`src/rtl/video_types.sv`:
```
// Shared video types: palette selectors, 2-bit shades, decoded palettes and bus addresses.
package video_types;

  typedef enum logic [1:0] {
    BGP  = 2'd0,
    OBP0 = 2'd1,
    OBP1 = 2'd2
  } PaletteType;

  typedef logic [1:0] Color;

  // indexedColors[j] occupies raw bits [2j+1:2j]
  typedef struct packed {
    Color [3:0] indexedColors;
  } Palette;

  localparam logic [15:0] PAL_BGP_ADDR    = 16'hFF47;
  localparam logic [15:0] PAL_OBP0_ADDR   = 16'hFF48;
  localparam logic [15:0] PAL_OBP1_ADDR   = 16'hFF49;
  localparam logic [7:0]  PAL_RESET_VALUE = 8'hE4;

  function automatic Palette decode_palette(input logic [7:0] raw);
    return Palette'(raw);
  endfunction

endpackage

```
`src/rtl/palette_lookup_pipe.sv`:
```
// Two-stage valid/ready lookup pipe: S1 resolves (palette, index) to a shade, S2 presents it.
module palette_lookup_pipe
  import video_types::*;
(
  input  logic           clk,
  input  logic           reset,
  input  Palette [2:0]   i_palettes,
  input  logic           i_lk_valid,
  output logic           o_lk_ready,
  input  logic [1:0]     i_lk_palette,
  input  logic [1:0]     i_lk_index,
  output logic           o_px_valid,
  input  logic           i_px_ready,
  output Color           o_px_shade,
  output logic           o_px_transparent
);

  logic r_s1_valid;
  Color r_s1_shade;
  logic r_s1_transp;
  logic r_s2_valid;
  Color r_s2_shade;
  logic r_s2_transp;

  logic w_s2_free;
  logic w_s1_adv;
  logic w_accept;
  Color w_shade;
  logic w_transp;

  assign w_s2_free  = !r_s2_valid || i_px_ready;
  assign w_s1_adv   = r_s1_valid && w_s2_free;
  assign o_lk_ready = !r_s1_valid || w_s1_adv;
  assign w_accept   = i_lk_valid && o_lk_ready;

  // Selector 3 is illegal: report transparent black rather than flag an error
  always_comb begin
    w_shade  = '0;
    w_transp = 1'b1;
    case (i_lk_palette)
      2'd0: begin
        w_shade  = i_palettes[0].indexedColors[i_lk_index];
        w_transp = 1'b0;
      end
      2'd1: begin
        w_shade  = i_palettes[1].indexedColors[i_lk_index];
        w_transp = (i_lk_index == 2'd0);
      end
      2'd2: begin
        w_shade  = i_palettes[2].indexedColors[i_lk_index];
        w_transp = (i_lk_index == 2'd0);
      end
      default: begin
        w_shade  = '0;
        w_transp = 1'b1;
      end
    endcase
  end

  always_ff @(posedge clk or posedge reset) begin
    if (reset) begin
      r_s1_valid  <= 1'b0;
      r_s1_shade  <= '0;
      r_s1_transp <= 1'b0;
      r_s2_valid  <= 1'b0;
      r_s2_shade  <= '0;
      r_s2_transp <= 1'b0;
    end else begin
      if (w_accept) begin
        r_s1_valid  <= 1'b1;
        r_s1_shade  <= w_shade;
        r_s1_transp <= w_transp;
      end else if (w_s1_adv) begin
        r_s1_valid <= 1'b0;
      end
      if (w_s2_free) begin
        r_s2_valid <= r_s1_valid;
        if (r_s1_valid) begin
          r_s2_shade  <= r_s1_shade;
          r_s2_transp <= r_s1_transp;
        end
      end
    end
  end

  assign o_px_valid       = r_s2_valid;
  assign o_px_shade       = r_s2_shade;
  assign o_px_transparent = r_s2_transp;

endmodule

```
`src/rtl/palette_regfile.sv`:
```
// DMG palette registers (BGP/OBP0/OBP1): bus write/read decode plus the renderer lookup pipe.
module palette_regfile
  import video_types::*;
#(
  parameter int unsigned            ADDR_SIZE     = 16,
  parameter int unsigned            DATA_SIZE     = 8,
  parameter logic [ADDR_SIZE-1:0]   BGP_ADDR      = ADDR_SIZE'(PAL_BGP_ADDR),
  parameter logic [ADDR_SIZE-1:0]   OBP0_ADDR     = ADDR_SIZE'(PAL_OBP0_ADDR),
  parameter logic [ADDR_SIZE-1:0]   OBP1_ADDR     = ADDR_SIZE'(PAL_OBP1_ADDR),
  parameter logic [7:0]             RESET_PALETTE = PAL_RESET_VALUE,
  parameter bit                     DEBUG_OUT     = 1'b0
) (
  input  logic                  clk,
  input  logic                  reset,
  input  logic [ADDR_SIZE-1:0]  bus_addr,
  input  logic [DATA_SIZE-1:0]  bus_wdata,
  input  logic                  bus_we,
  input  logic                  bus_re,
  output logic [DATA_SIZE-1:0]  bus_rdata,
  output logic                  bus_rvalid,
  input  logic                  lk_valid,
  output logic                  lk_ready,
  input  logic [1:0]            lk_palette,
  input  logic [1:0]            lk_index,
  output logic                  px_valid,
  input  logic                  px_ready,
  output logic [1:0]            px_shade,
  output logic                  px_transparent,
  output logic [2:0][3:0][1:0]  dbg_palettes
);

  logic [2:0][7:0]      r_pal;
  logic                 r_rvalid;
  logic [DATA_SIZE-1:0] r_rdata;

  logic [2:0]   w_hit;
  logic [7:0]   w_rd_sel;
  Palette [2:0] w_palettes;

  assign w_hit[0] = (bus_addr == BGP_ADDR);
  assign w_hit[1] = (bus_addr == OBP0_ADDR);
  assign w_hit[2] = (bus_addr == OBP1_ADDR);

  always_comb begin
    w_rd_sel = '0;
    for (int p = 0; p < 3; p++) begin
      if (w_hit[p]) w_rd_sel = r_pal[p];
      w_palettes[p] = decode_palette(r_pal[p]);
    end
  end

  // Read samples the pre-write value, so a same-cycle write+read returns the old contents
  always_ff @(posedge clk or posedge reset) begin
    if (reset) begin
      r_pal    <= {3{RESET_PALETTE}};
      r_rvalid <= 1'b0;
      r_rdata  <= '0;
    end else begin
      for (int p = 0; p < 3; p++) begin
        if (bus_we && w_hit[p]) r_pal[p] <= bus_wdata[7:0];
      end
      r_rvalid <= bus_re && (|w_hit);
      r_rdata  <= (bus_re && (|w_hit)) ? DATA_SIZE'(w_rd_sel) : '0;
    end
  end

  assign bus_rvalid = r_rvalid;
  assign bus_rdata  = r_rdata;

  if (DEBUG_OUT) begin : g_dbg
    assign dbg_palettes = w_palettes;
  end else begin : g_no_dbg
    assign dbg_palettes = '0;
  end

  palette_lookup_pipe u_pipe (
    .clk              (clk),
    .reset            (reset),
    .i_palettes       (w_palettes),
    .i_lk_valid       (lk_valid),
    .o_lk_ready       (lk_ready),
    .i_lk_palette     (lk_palette),
    .i_lk_index       (lk_index),
    .o_px_valid       (px_valid),
    .i_px_ready       (px_ready),
    .o_px_shade       (px_shade),
    .o_px_transparent (px_transparent)
  );

endmodule
```
`config.mk`:
```
export PLATFORM = asap7
export DESIGN_NAME = palette_regfile
export DESIGN_NICKNAME = d
export VERILOG_FILES = /design/src/rtl/video_types.sv /design/src/rtl/palette_lookup_pipe.sv /design/src/rtl/palette_regfile.sv
export SDC_FILE = /design/constraint.sdc
export NUM_CORES = 1
export LEC_CHECK = 0
export ABC_AREA = 0
export BUFFER_PORTS_ARGS = -buffer_cell BUFx3_ASAP7_75t_R
export CORE_MARGIN = 1.2
export CORE_UTILIZATION = 45
export CORNER = BC
export CTS_BUF_LIST = BUFx16f_ASAP7_75t_R
export DETAILED_ROUTE_END_ITERATION = 8
export PLACE_DENSITY = 0.7
export SLEW_MARGIN = 25
export SYNTH_ARGS = -nofsm -noshare
export SYNTH_HDL_FRONTEND = slang
export SYNTH_SLANG_ARGS = --single-unit
```
`constraint.sdc`:
```
# times in ps, capacitances in fF
create_clock -name clk -period 190 [get_ports clk]
set_clock_uncertainty 20 [all_clocks]
set_input_delay 9.5 -clock clk [delete_from_list [all_inputs] [get_ports clk]]
set_output_delay 9.5 -clock clk [all_outputs]
set_load 2 [all_outputs]
```
`asap7_excerpts/config.mk`:
```
# Excerpt of asap7/config.mk
# The design's config.mk overrides what is set with ?=.
export DONT_USE_CELLS          = *x1p*_ASAP7* *xp*_ASAP7*
export DONT_USE_CELLS          += SDF* ICG*
export PLACE_DENSITY ?= 0.60
export MIN_ROUTING_LAYER       ?= M2
export MIN_CLK_ROUTING_LAYER   ?= M4
export MAX_ROUTING_LAYER       ?= M7
```
`asap7_excerpts/tech.lef`:
```
# Excerpt of asap7/lef/asap7_tech_1x_201209.lef
LAYER M1
  TYPE ROUTING ;
  DIRECTION VERTICAL ;
  PITCH 0.036 ;
  WIDTH 0.018 ;
END M1
LAYER M2
  TYPE ROUTING ;
  DIRECTION HORIZONTAL ;
  WIDTH 0.018 ;
  PITCH 0.045 0.036 ;
END M2
LAYER M3
  TYPE ROUTING ;
  DIRECTION VERTICAL ;
  PITCH 0.036 ;
  WIDTH 0.018 ;
END M3
LAYER M4
  TYPE ROUTING ;
  DIRECTION HORIZONTAL ;
  PITCH 0.048 ;
  WIDTH 0.024 ;
END M4
LAYER M5
  TYPE ROUTING ;
  DIRECTION VERTICAL ;
  PITCH 0.048 ;
  WIDTH 0.024 ;
END M5
LAYER M6
  TYPE ROUTING ;
  DIRECTION HORIZONTAL ;
  PITCH 0.064 ;
  WIDTH 0.032 ;
END M6
LAYER M7
  TYPE ROUTING ;
  DIRECTION VERTICAL ;
  PITCH 0.064 ;
  WIDTH 0.032 ;
  TYPE ROUTING ;
  DIRECTION VERTICAL ;
END M7
# Excerpt of asap7/lef/asap7sc7p5t_28_R_1x_220121a.lef
SITE asap7sc7p5t
  CLASS CORE ;
  SIZE 0.054 BY 0.270 ;
END asap7sc7p5t
```
`asap7_excerpts/setRC.tcl`:
```
# Excerpt of asap7/setRC.tcl
# Resistance in kohm and capacitance in fF, per um of wire. Final timing uses extracted values instead.
set_layer_rc -layer M2 -resistance 4.62311E-02 -capacitance 1.84542E-01
set_layer_rc -layer M3 -resistance 3.63251E-02 -capacitance 1.53955E-01
set_layer_rc -layer M4 -resistance 2.03083E-02 -capacitance 1.89434E-01
set_layer_rc -layer M5 -resistance 1.93005E-02 -capacitance 1.71593E-01
set_layer_rc -layer M6 -resistance 1.18619E-02 -capacitance 1.76146E-01
set_layer_rc -layer M7 -resistance 1.25311E-02 -capacitance 1.47030E-01
set_wire_rc -signal -resistance 3.23151E-02 -capacitance 1.73323E-01
set_wire_rc -clock -resistance 5.13971E-02 -capacitance 1.44549E-01
```
`asap7_excerpts/cells.lib`:
```
/* An excerpt, not the whole library; the values are those that the flow read. Cells: for some kinds
   of gate, the type with the most instances after synthesis. It also covers part of the worst setup
   path after synthesis. Delay tables are given for some arcs of that path, cut to the rows and
   columns near its slews and loads. Where several tables fit an arc's edges, the slowest sets its
   delay; tables that set no delay on this path are left out. Units and nominal conditions, the same
   in each file, are given once. Everything else is left out. */
/* asap7/lib/NLDM/asap7sc7p5t_INVBUF_RVT_FF_nldm_220122.lib.gz */
library (asap7sc7p5t_INVBUF_RVT_FF_nldm_211120) {
  delay_model : table_lookup;
  capacitive_load_unit (1,ff);
  leakage_power_unit : "1pW";
  time_unit : "1ps";
  voltage_unit : "1V";
  input_threshold_pct_fall : 50;
  input_threshold_pct_rise : 50;
  nom_temperature : 0;
  nom_voltage : 0.77;
  output_threshold_pct_fall : 50;
  output_threshold_pct_rise : 50;
  slew_lower_threshold_pct_fall : 10;
  slew_lower_threshold_pct_rise : 10;
  slew_upper_threshold_pct_fall : 90;
  slew_upper_threshold_pct_rise : 90;
  operating_conditions (PVT_0P77V_0C) {
    process : 1;
    temperature : 0;
    voltage : 0.77;
  }
  lu_table_template (delay_template_7x7_x1) {
    variable_1 : input_net_transition;
    variable_2 : total_output_net_capacitance;
  }
  cell (BUFx6f_ASAP7_75t_R) {
    area : 0.1458;
    pin (Y) {
      direction : output;
      function : "A";
      max_capacitance : 184.32;
      timing () {
        related_pin : "A";
        timing_sense : positive_unate;
        timing_type : combinational;
        cell_fall (delay_template_7x7_x1) {
          index_1 ("10, 20");
          index_2 ("2.88, 5.76, 11.52");
          values ( \
            "13.3651, 14.9841, 17.745", \
            "16.4406, 18.0847, 20.795" \
          );
        }
      }
    }
    pin (A) {
      direction : input;
      capacitance : 1.33316;
    }
  }
  cell (INVx1_ASAP7_75t_R) {
    area : 0.04374;
    leakage_power () {
      value : 32.6162;
    }
    pin (Y) {
      direction : output;
      function : "!A";
      max_capacitance : 46.08;
    }
    pin (A) {
      direction : input;
      capacitance : 0.683716;
    }
  }
}
/* asap7/lib/NLDM/asap7sc7p5t_OA_RVT_FF_nldm_211120.lib.gz */
library (asap7sc7p5t_OA_RVT_FF_nldm_211120) {
  lu_table_template (delay_template_7x7_x1) {
    variable_1 : input_net_transition;
    variable_2 : total_output_net_capacitance;
  }
  cell (OA21x2_ASAP7_75t_R) {
    area : 0.10206;
    leakage_power () {
      value : 118.393;
    }
    pin (Y) {
      direction : output;
      function : "(A1 * B) + (A2 * B)";
      max_capacitance : 92.16;
      timing () {
        related_pin : "B";
        timing_sense : positive_unate;
        timing_type : combinational;
        when : "(A1 * !A2)";
        cell_rise (delay_template_7x7_x1) {
          index_1 ("10, 20, 40");
          index_2 ("1.44, 2.88");
          values ( \
            "17.1387, 19.688", \
            "18.9316, 21.4773", \
            "21.713, 24.3251" \
          );
        }
      }
    }
    pin (A1) {
      direction : input;
      capacitance : 0.618357;
    }
    pin (A2) {
      direction : input;
      capacitance : 0.64849;
    }
    pin (B) {
      direction : input;
      capacitance : 0.636321;
    }
  }
}
/* asap7/lib/NLDM/asap7sc7p5t_SIMPLE_RVT_FF_nldm_211120.lib.gz */
library (asap7sc7p5t_SIMPLE_RVT_FF_nldm_250407) {
  lu_table_template (delay_template_7x7) {
    variable_1 : input_net_transition;
    variable_2 : total_output_net_capacitance;
  }
  cell (NAND2x1_ASAP7_75t_R) {
    area : 0.08748;
    cell_leakage_power : 73.0228;
    leakage_power () {
      value : 73.0228;
    }
    pin (Y) {
      direction : output;
      function : "(!A) + (!B)";
      max_capacitance : 46.08;
      timing () {
        related_pin : "A";
        timing_sense : negative_unate;
        timing_type : combinational;
        cell_fall (delay_template_7x7) {
          index_1 ("5, 10");
          index_2 ("0.72, 1.44");
          values ( \
            "5.66927, 7.16922", \
            "6.52672, 8.19198" \
          );
        }
      }
    }
    pin (A) {
      direction : input;
      capacitance : 1.07898;
    }
    pin (B) {
      direction : input;
      capacitance : 1.08055;
    }
  }
  cell (OR5x1_ASAP7_75t_R) {
    area : 0.11664;
    pin (Y) {
      direction : output;
      function : "(A) + (B) + (C) + (D) + (E)";
      max_capacitance : 46.08;
      timing () {
        related_pin : "C";
        timing_sense : positive_unate;
        timing_type : combinational;
        cell_fall (delay_template_7x7) {
          index_1 ("20, 40");
          index_2 ("0.72, 1.44");
          values ( \
            "32.4741, 35.6496", \
            "35.7405, 38.9704" \
          );
        }
      }
      timing () {
        related_pin : "E";
        timing_sense : positive_unate;
        timing_type : combinational;
        cell_fall (delay_template_7x7) {
          index_1 ("5, 10");
          index_2 ("2.88, 5.76");
          values ( \
            "39.835, 48.3359", \
            "40.6736, 49.1681" \
          );
        }
      }
    }
    pin (A) {
      direction : input;
      capacitance : 0.56734;
    }
    pin (B) {
      direction : input;
      capacitance : 0.522478;
    }
    pin (C) {
      direction : input;
      capacitance : 0.520474;
    }
    pin (D) {
      direction : input;
      capacitance : 0.52088;
    }
    pin (E) {
      direction : input;
      capacitance : 0.561649;
    }
  }
}
/* asap7/lib/NLDM/asap7sc7p5t_SEQ_RVT_FF_nldm_220123.lib */
library (asap7sc7p5t_SEQ_RVT_FF_nldm_220123) {
  cell (DFFASRHQNx1_ASAP7_75t_R) {
    area : 0.37908;
    leakage_power () {
      value : 190.671;
    }
    pin (QN) {
      direction : output;
      function : "IQN";
      max_capacitance : 46.08;
    }
    pin (CLK) {
      direction : input;
      capacitance : 0.503152;
    }
    pin (D) {
      direction : input;
      capacitance : 0.623429;
    }
    pin (RESETN) {
      direction : input;
      capacitance : 0.802909;
    }
    pin (SETN) {
      direction : input;
      capacitance : 1.16446;
    }
    ff (IQN,IQNN) {
      clear : "!SETN";
      clocked_on : "CLK";
      next_state : "!D";
      preset : "!RESETN";
    }
  }
}
```
The excerpt's cells in the synthesized netlist
instances and area
  cell              number  total area (um^2)
  NAND2x1           43      3.762
  DFFASRHQNx1       41      15.542
  INVx1             37      1.618
  OA21x2            35      3.572
  BUFx6f            4       0.583
  OR5x1             3       0.350
  other types (16)  105     10.250
  total             268     35.677

Slew, load and delay along the worst setup path after synthesis
No wires, ideal clock.

launch
  path kind = input to register
  input arrival = 9.5 ps

arc by arc
  cell     pins    edge in and out  input transition (ps)  fanout  load capacitance (fF)  arc delay (ps)
  NAND2x1  A to Y  rise to fall     0.0                    1       0.56                   4.5
  OR5x1    E to Y  fall to fall     4.7                    6       4.20                   43.7
  OR5x1    C to Y  fall to fall     28.9                   1       1.33                   36.6
  BUFx6f   A to Y  fall to fall     14.9                   7       9.08                   18.1
  BUFx12f  A to Y  fall to fall     11.3                   10      7.35                   14.7
  NAND2x1  B to Y  fall to rise     7.3                    1       0.64                   6.7
  OA21x2   B to Y  rise to rise     13.2                   1       0.62                   16.3

end of the path
  arrival time = 150.1 ps
  required time = 155.4 ps
  path slack = 5.2 ps

==> impl_metrics.yaml <==
outcome:
  status: "finished, final reports clean"
sta:
  holdWs_ps: 0.868
  slew_violations: 0
  setup_viol_count_final: 0
  setup_ws_ps: 14.2
  max_freq_mhz: 5690
  max_slew_margin_pct: 76.6
  timing.final.hold_violations: 0
  fin_crit_sh_pct: 92.5
  tns_ps: 0
  rsz0062_at_grt: "false"
  period_needed_ps: 176
  tightest_slew_ps: 74.7
final_layout:
  drive_gt1_share_pct: 44.0
  fin_cells: 466
  fin_util_pct: 61.4
  nets: 436
  final_cell_area_um2: 47.0
  areaGrowthSynthToFinish_pct: 31.7
  antennaDiodeCount: 0
synth:
  syn_area_um2: 35.7
  synth_top_area_share_pct: 43.6
  async_flop_share_pct: 100
  ys_seq_area_share_pct: 43.6
  synth_cells: 268
  synth_ff_type: "DFFASRHQNx1"
  yosysTopAreaCell: "DFFASRHQNx1"
  ys_top_cells_by_area: "DFFASRHQNx1, NAND2x1, OA21x2"
  ys_types: 22
  avgSynthCellArea_um2: 0.133
  yosysMostFrequentCell: "NAND2x1"
  ys_ff_latch: 41
  yosysWarningCount: 1
  synth_common_cells: "NAND2x1, DFFASRHQNx1, INVx1"
route:
  first_pass_iters: 2
  totalWireLength_um: 657
  route.vias.total: 2576
  drc_errors: 0
  routedWlPerCell_um: 1.41
  drtIter0Drc: 50
  antenna_left: 0
  via_per_inst: 5.53
placement:
  dpl_cell_area_um2: 42.0
  dp_slack_ps: 0.173
  port_buffers: 47
  dp_hpwl_um: 510
  dp.cells: 414
  globalplace.congestion: 0.531
setup_path:
  cp.arrival_ps: 174
  crit_required_ps: 188
  cp-startpoint: "u_pipe.o_px_valid"
  crit_fanout: 4
  critPathCaptureType: "register"
  setup.worst_path.start_class: "register"
  timing.rr.start: "u_pipe.o_px_valid"
  worstSetupPathType: "register to register"
grt:
  grt_pass1_vias: 2500
  grt_max_degree: 42
  grt_usage_pct: 6.47
  grtUsagem4_pct: 2.46
  top_usage_layer: "M2"
  grt_first_pass_wirelength_um: 1090
  use_m2_pct: 13.6
  gr-total-overflow: 0
  grt_use_m3_pct: 12.9
clock_network:
  clk_pin_slew_worst_paths_ps: 8
  cts.root.buffer_cell: "BUFx16f"
  cts_buffers: 5
  htreeDepth: 2
  clk_path_buf_depth: 2
  cts_sinks: 41
  cts_tree: "built"
  clock_latency_ps: 32
pwr:
  irDropWorstVdd_uv: 7740
  finalPower_uw: 784
  power_density_nw_per_um2: 16700
  p_leak_nw: 28.2
die:
  die_y_um: 11.3
  dieArea_um2: 128
  ioPinCount: 72
  rows: 32
  core-area_um2: 76.5
  chipWidth_um: 11.3
  initial_core_util_pct: 46.6
flow_run:
  maxCapViolations: 0
min_path:
  min_path_type: "input pin to asynchronous set/reset pin"
[kinds of logic after synthesis]
| family | synth area share, % |
|---|---|
| compound gates | 19.3 |
| buf+inv | 15.0 |
| other cells | 0.245 |
| fa+ha+maj | 0.368 |
| flops | 43.6 |
| simple gates | 21.5 |
[report_power, final]
| part | total (mW) | internal, mW | switching [mW] |
|---|---|---|---|
| registers | 0.278 | 0.272 | 0.00667 |
| logic | 0.141 | 0.0716 | 0.0696 |
| clock network | 0.365 | 0.242 | 0.123 |
| total | 0.784 | 0.585 | 0.199 |
[layer usage]
metal | up-vias | wire (µm)
M3 | 149 | 307
M1 | 1038 | -
M4 | 45 | 72
M6 | 0 | 0
M2 | 1344 | 228
M7 | - | 0
M5 | 0 | 48
[registers in the layout, indices dropped and copies added (netlist names)]
register                 flops
u_pipe.r_s1_transp           1
bus_rvalid                   1
u_pipe.o_px_transparent      1
u_pipe.r_s1_valid            1
r_pal                       24
bus_rdata                    8
u_pipe.o_px_valid            1
u_pipe.r_s1_shade            2
u_pipe.o_px_shade            2
[repair_timing]
action	in CTS	in global routing
setup buffers	0	0
resized for setup	0	0
hold buffers	45	0
endpoints found under the hold margin	82	0
[area by class of cell]
cell class                 instances  area (µm²)
clock inverter                     2       0.102
clock buffer                       5        1.60
tap                               64        1.87
sequential                        41        15.5
tie                               65        2.84
timing repair buffer             102        8.62
multi-input combinational        149        14.7
fill                             468        29.5
inverter                          38        1.71
[critical path, stage by stage, from the launching register on]
cell	delay, ps
DFFASRHQNx1	46
OR3x1	22
NAND2x1	8
OR3x1	27
OAI22x1	13
AO21x1	13
BUFx2	12
[cell usage in the layout (no fill, tap or decap)]
| master | count |
|---|---|
| OAI22x1 | 10 |
| OA21x2 | 35 |
| BUFx3 | 51 |
| DFFASRHQNx1 | 41 |
| BUFx2 | 45 |
| AOI21x1 | 1 |
| TIEHIx1 | 41 |
| OR5x1 | 3 |
| BUFx16f | 5 |
| AO21x1 | 4 |
| OR3x1 | 5 |
| BUFx6f | 6 |
| OR4x1 | 5 |
| INVx2 | 1 |
| NOR2x1 | 8 |
| INVx1 | 38 |
| TIELOx1 | 24 |
| OA211x2 | 12 |
| INVx4 | 1 |
| AND3x1 | 2 |
| AND2x2 | 11 |
| OR2x2 | 9 |
| MAJx2 | 1 |
| NAND2x1 | 43 |
[final timing paths]
| kind | endpoint | slack [ps] | cells after the start |
|---|---|---|---|
| worst max-delay path | u_pipe.r_s1_shade[0] | 14 | 6 |
| worst min-delay path | bus_rdata[0] | 0.9 | 5 |
| worst max register to register | u_pipe.r_s1_shade[0] | 14 | 6 |
| worst min register to register | u_pipe.o_px_shade[0] | 30 | 2 |
| max in group asynchronous | r_pal[21] | 101 | 5 |
| min in group clk | u_pipe.r_s1_shade[1] | 2 | 5 |
Power figures use the tool's default switching activity.
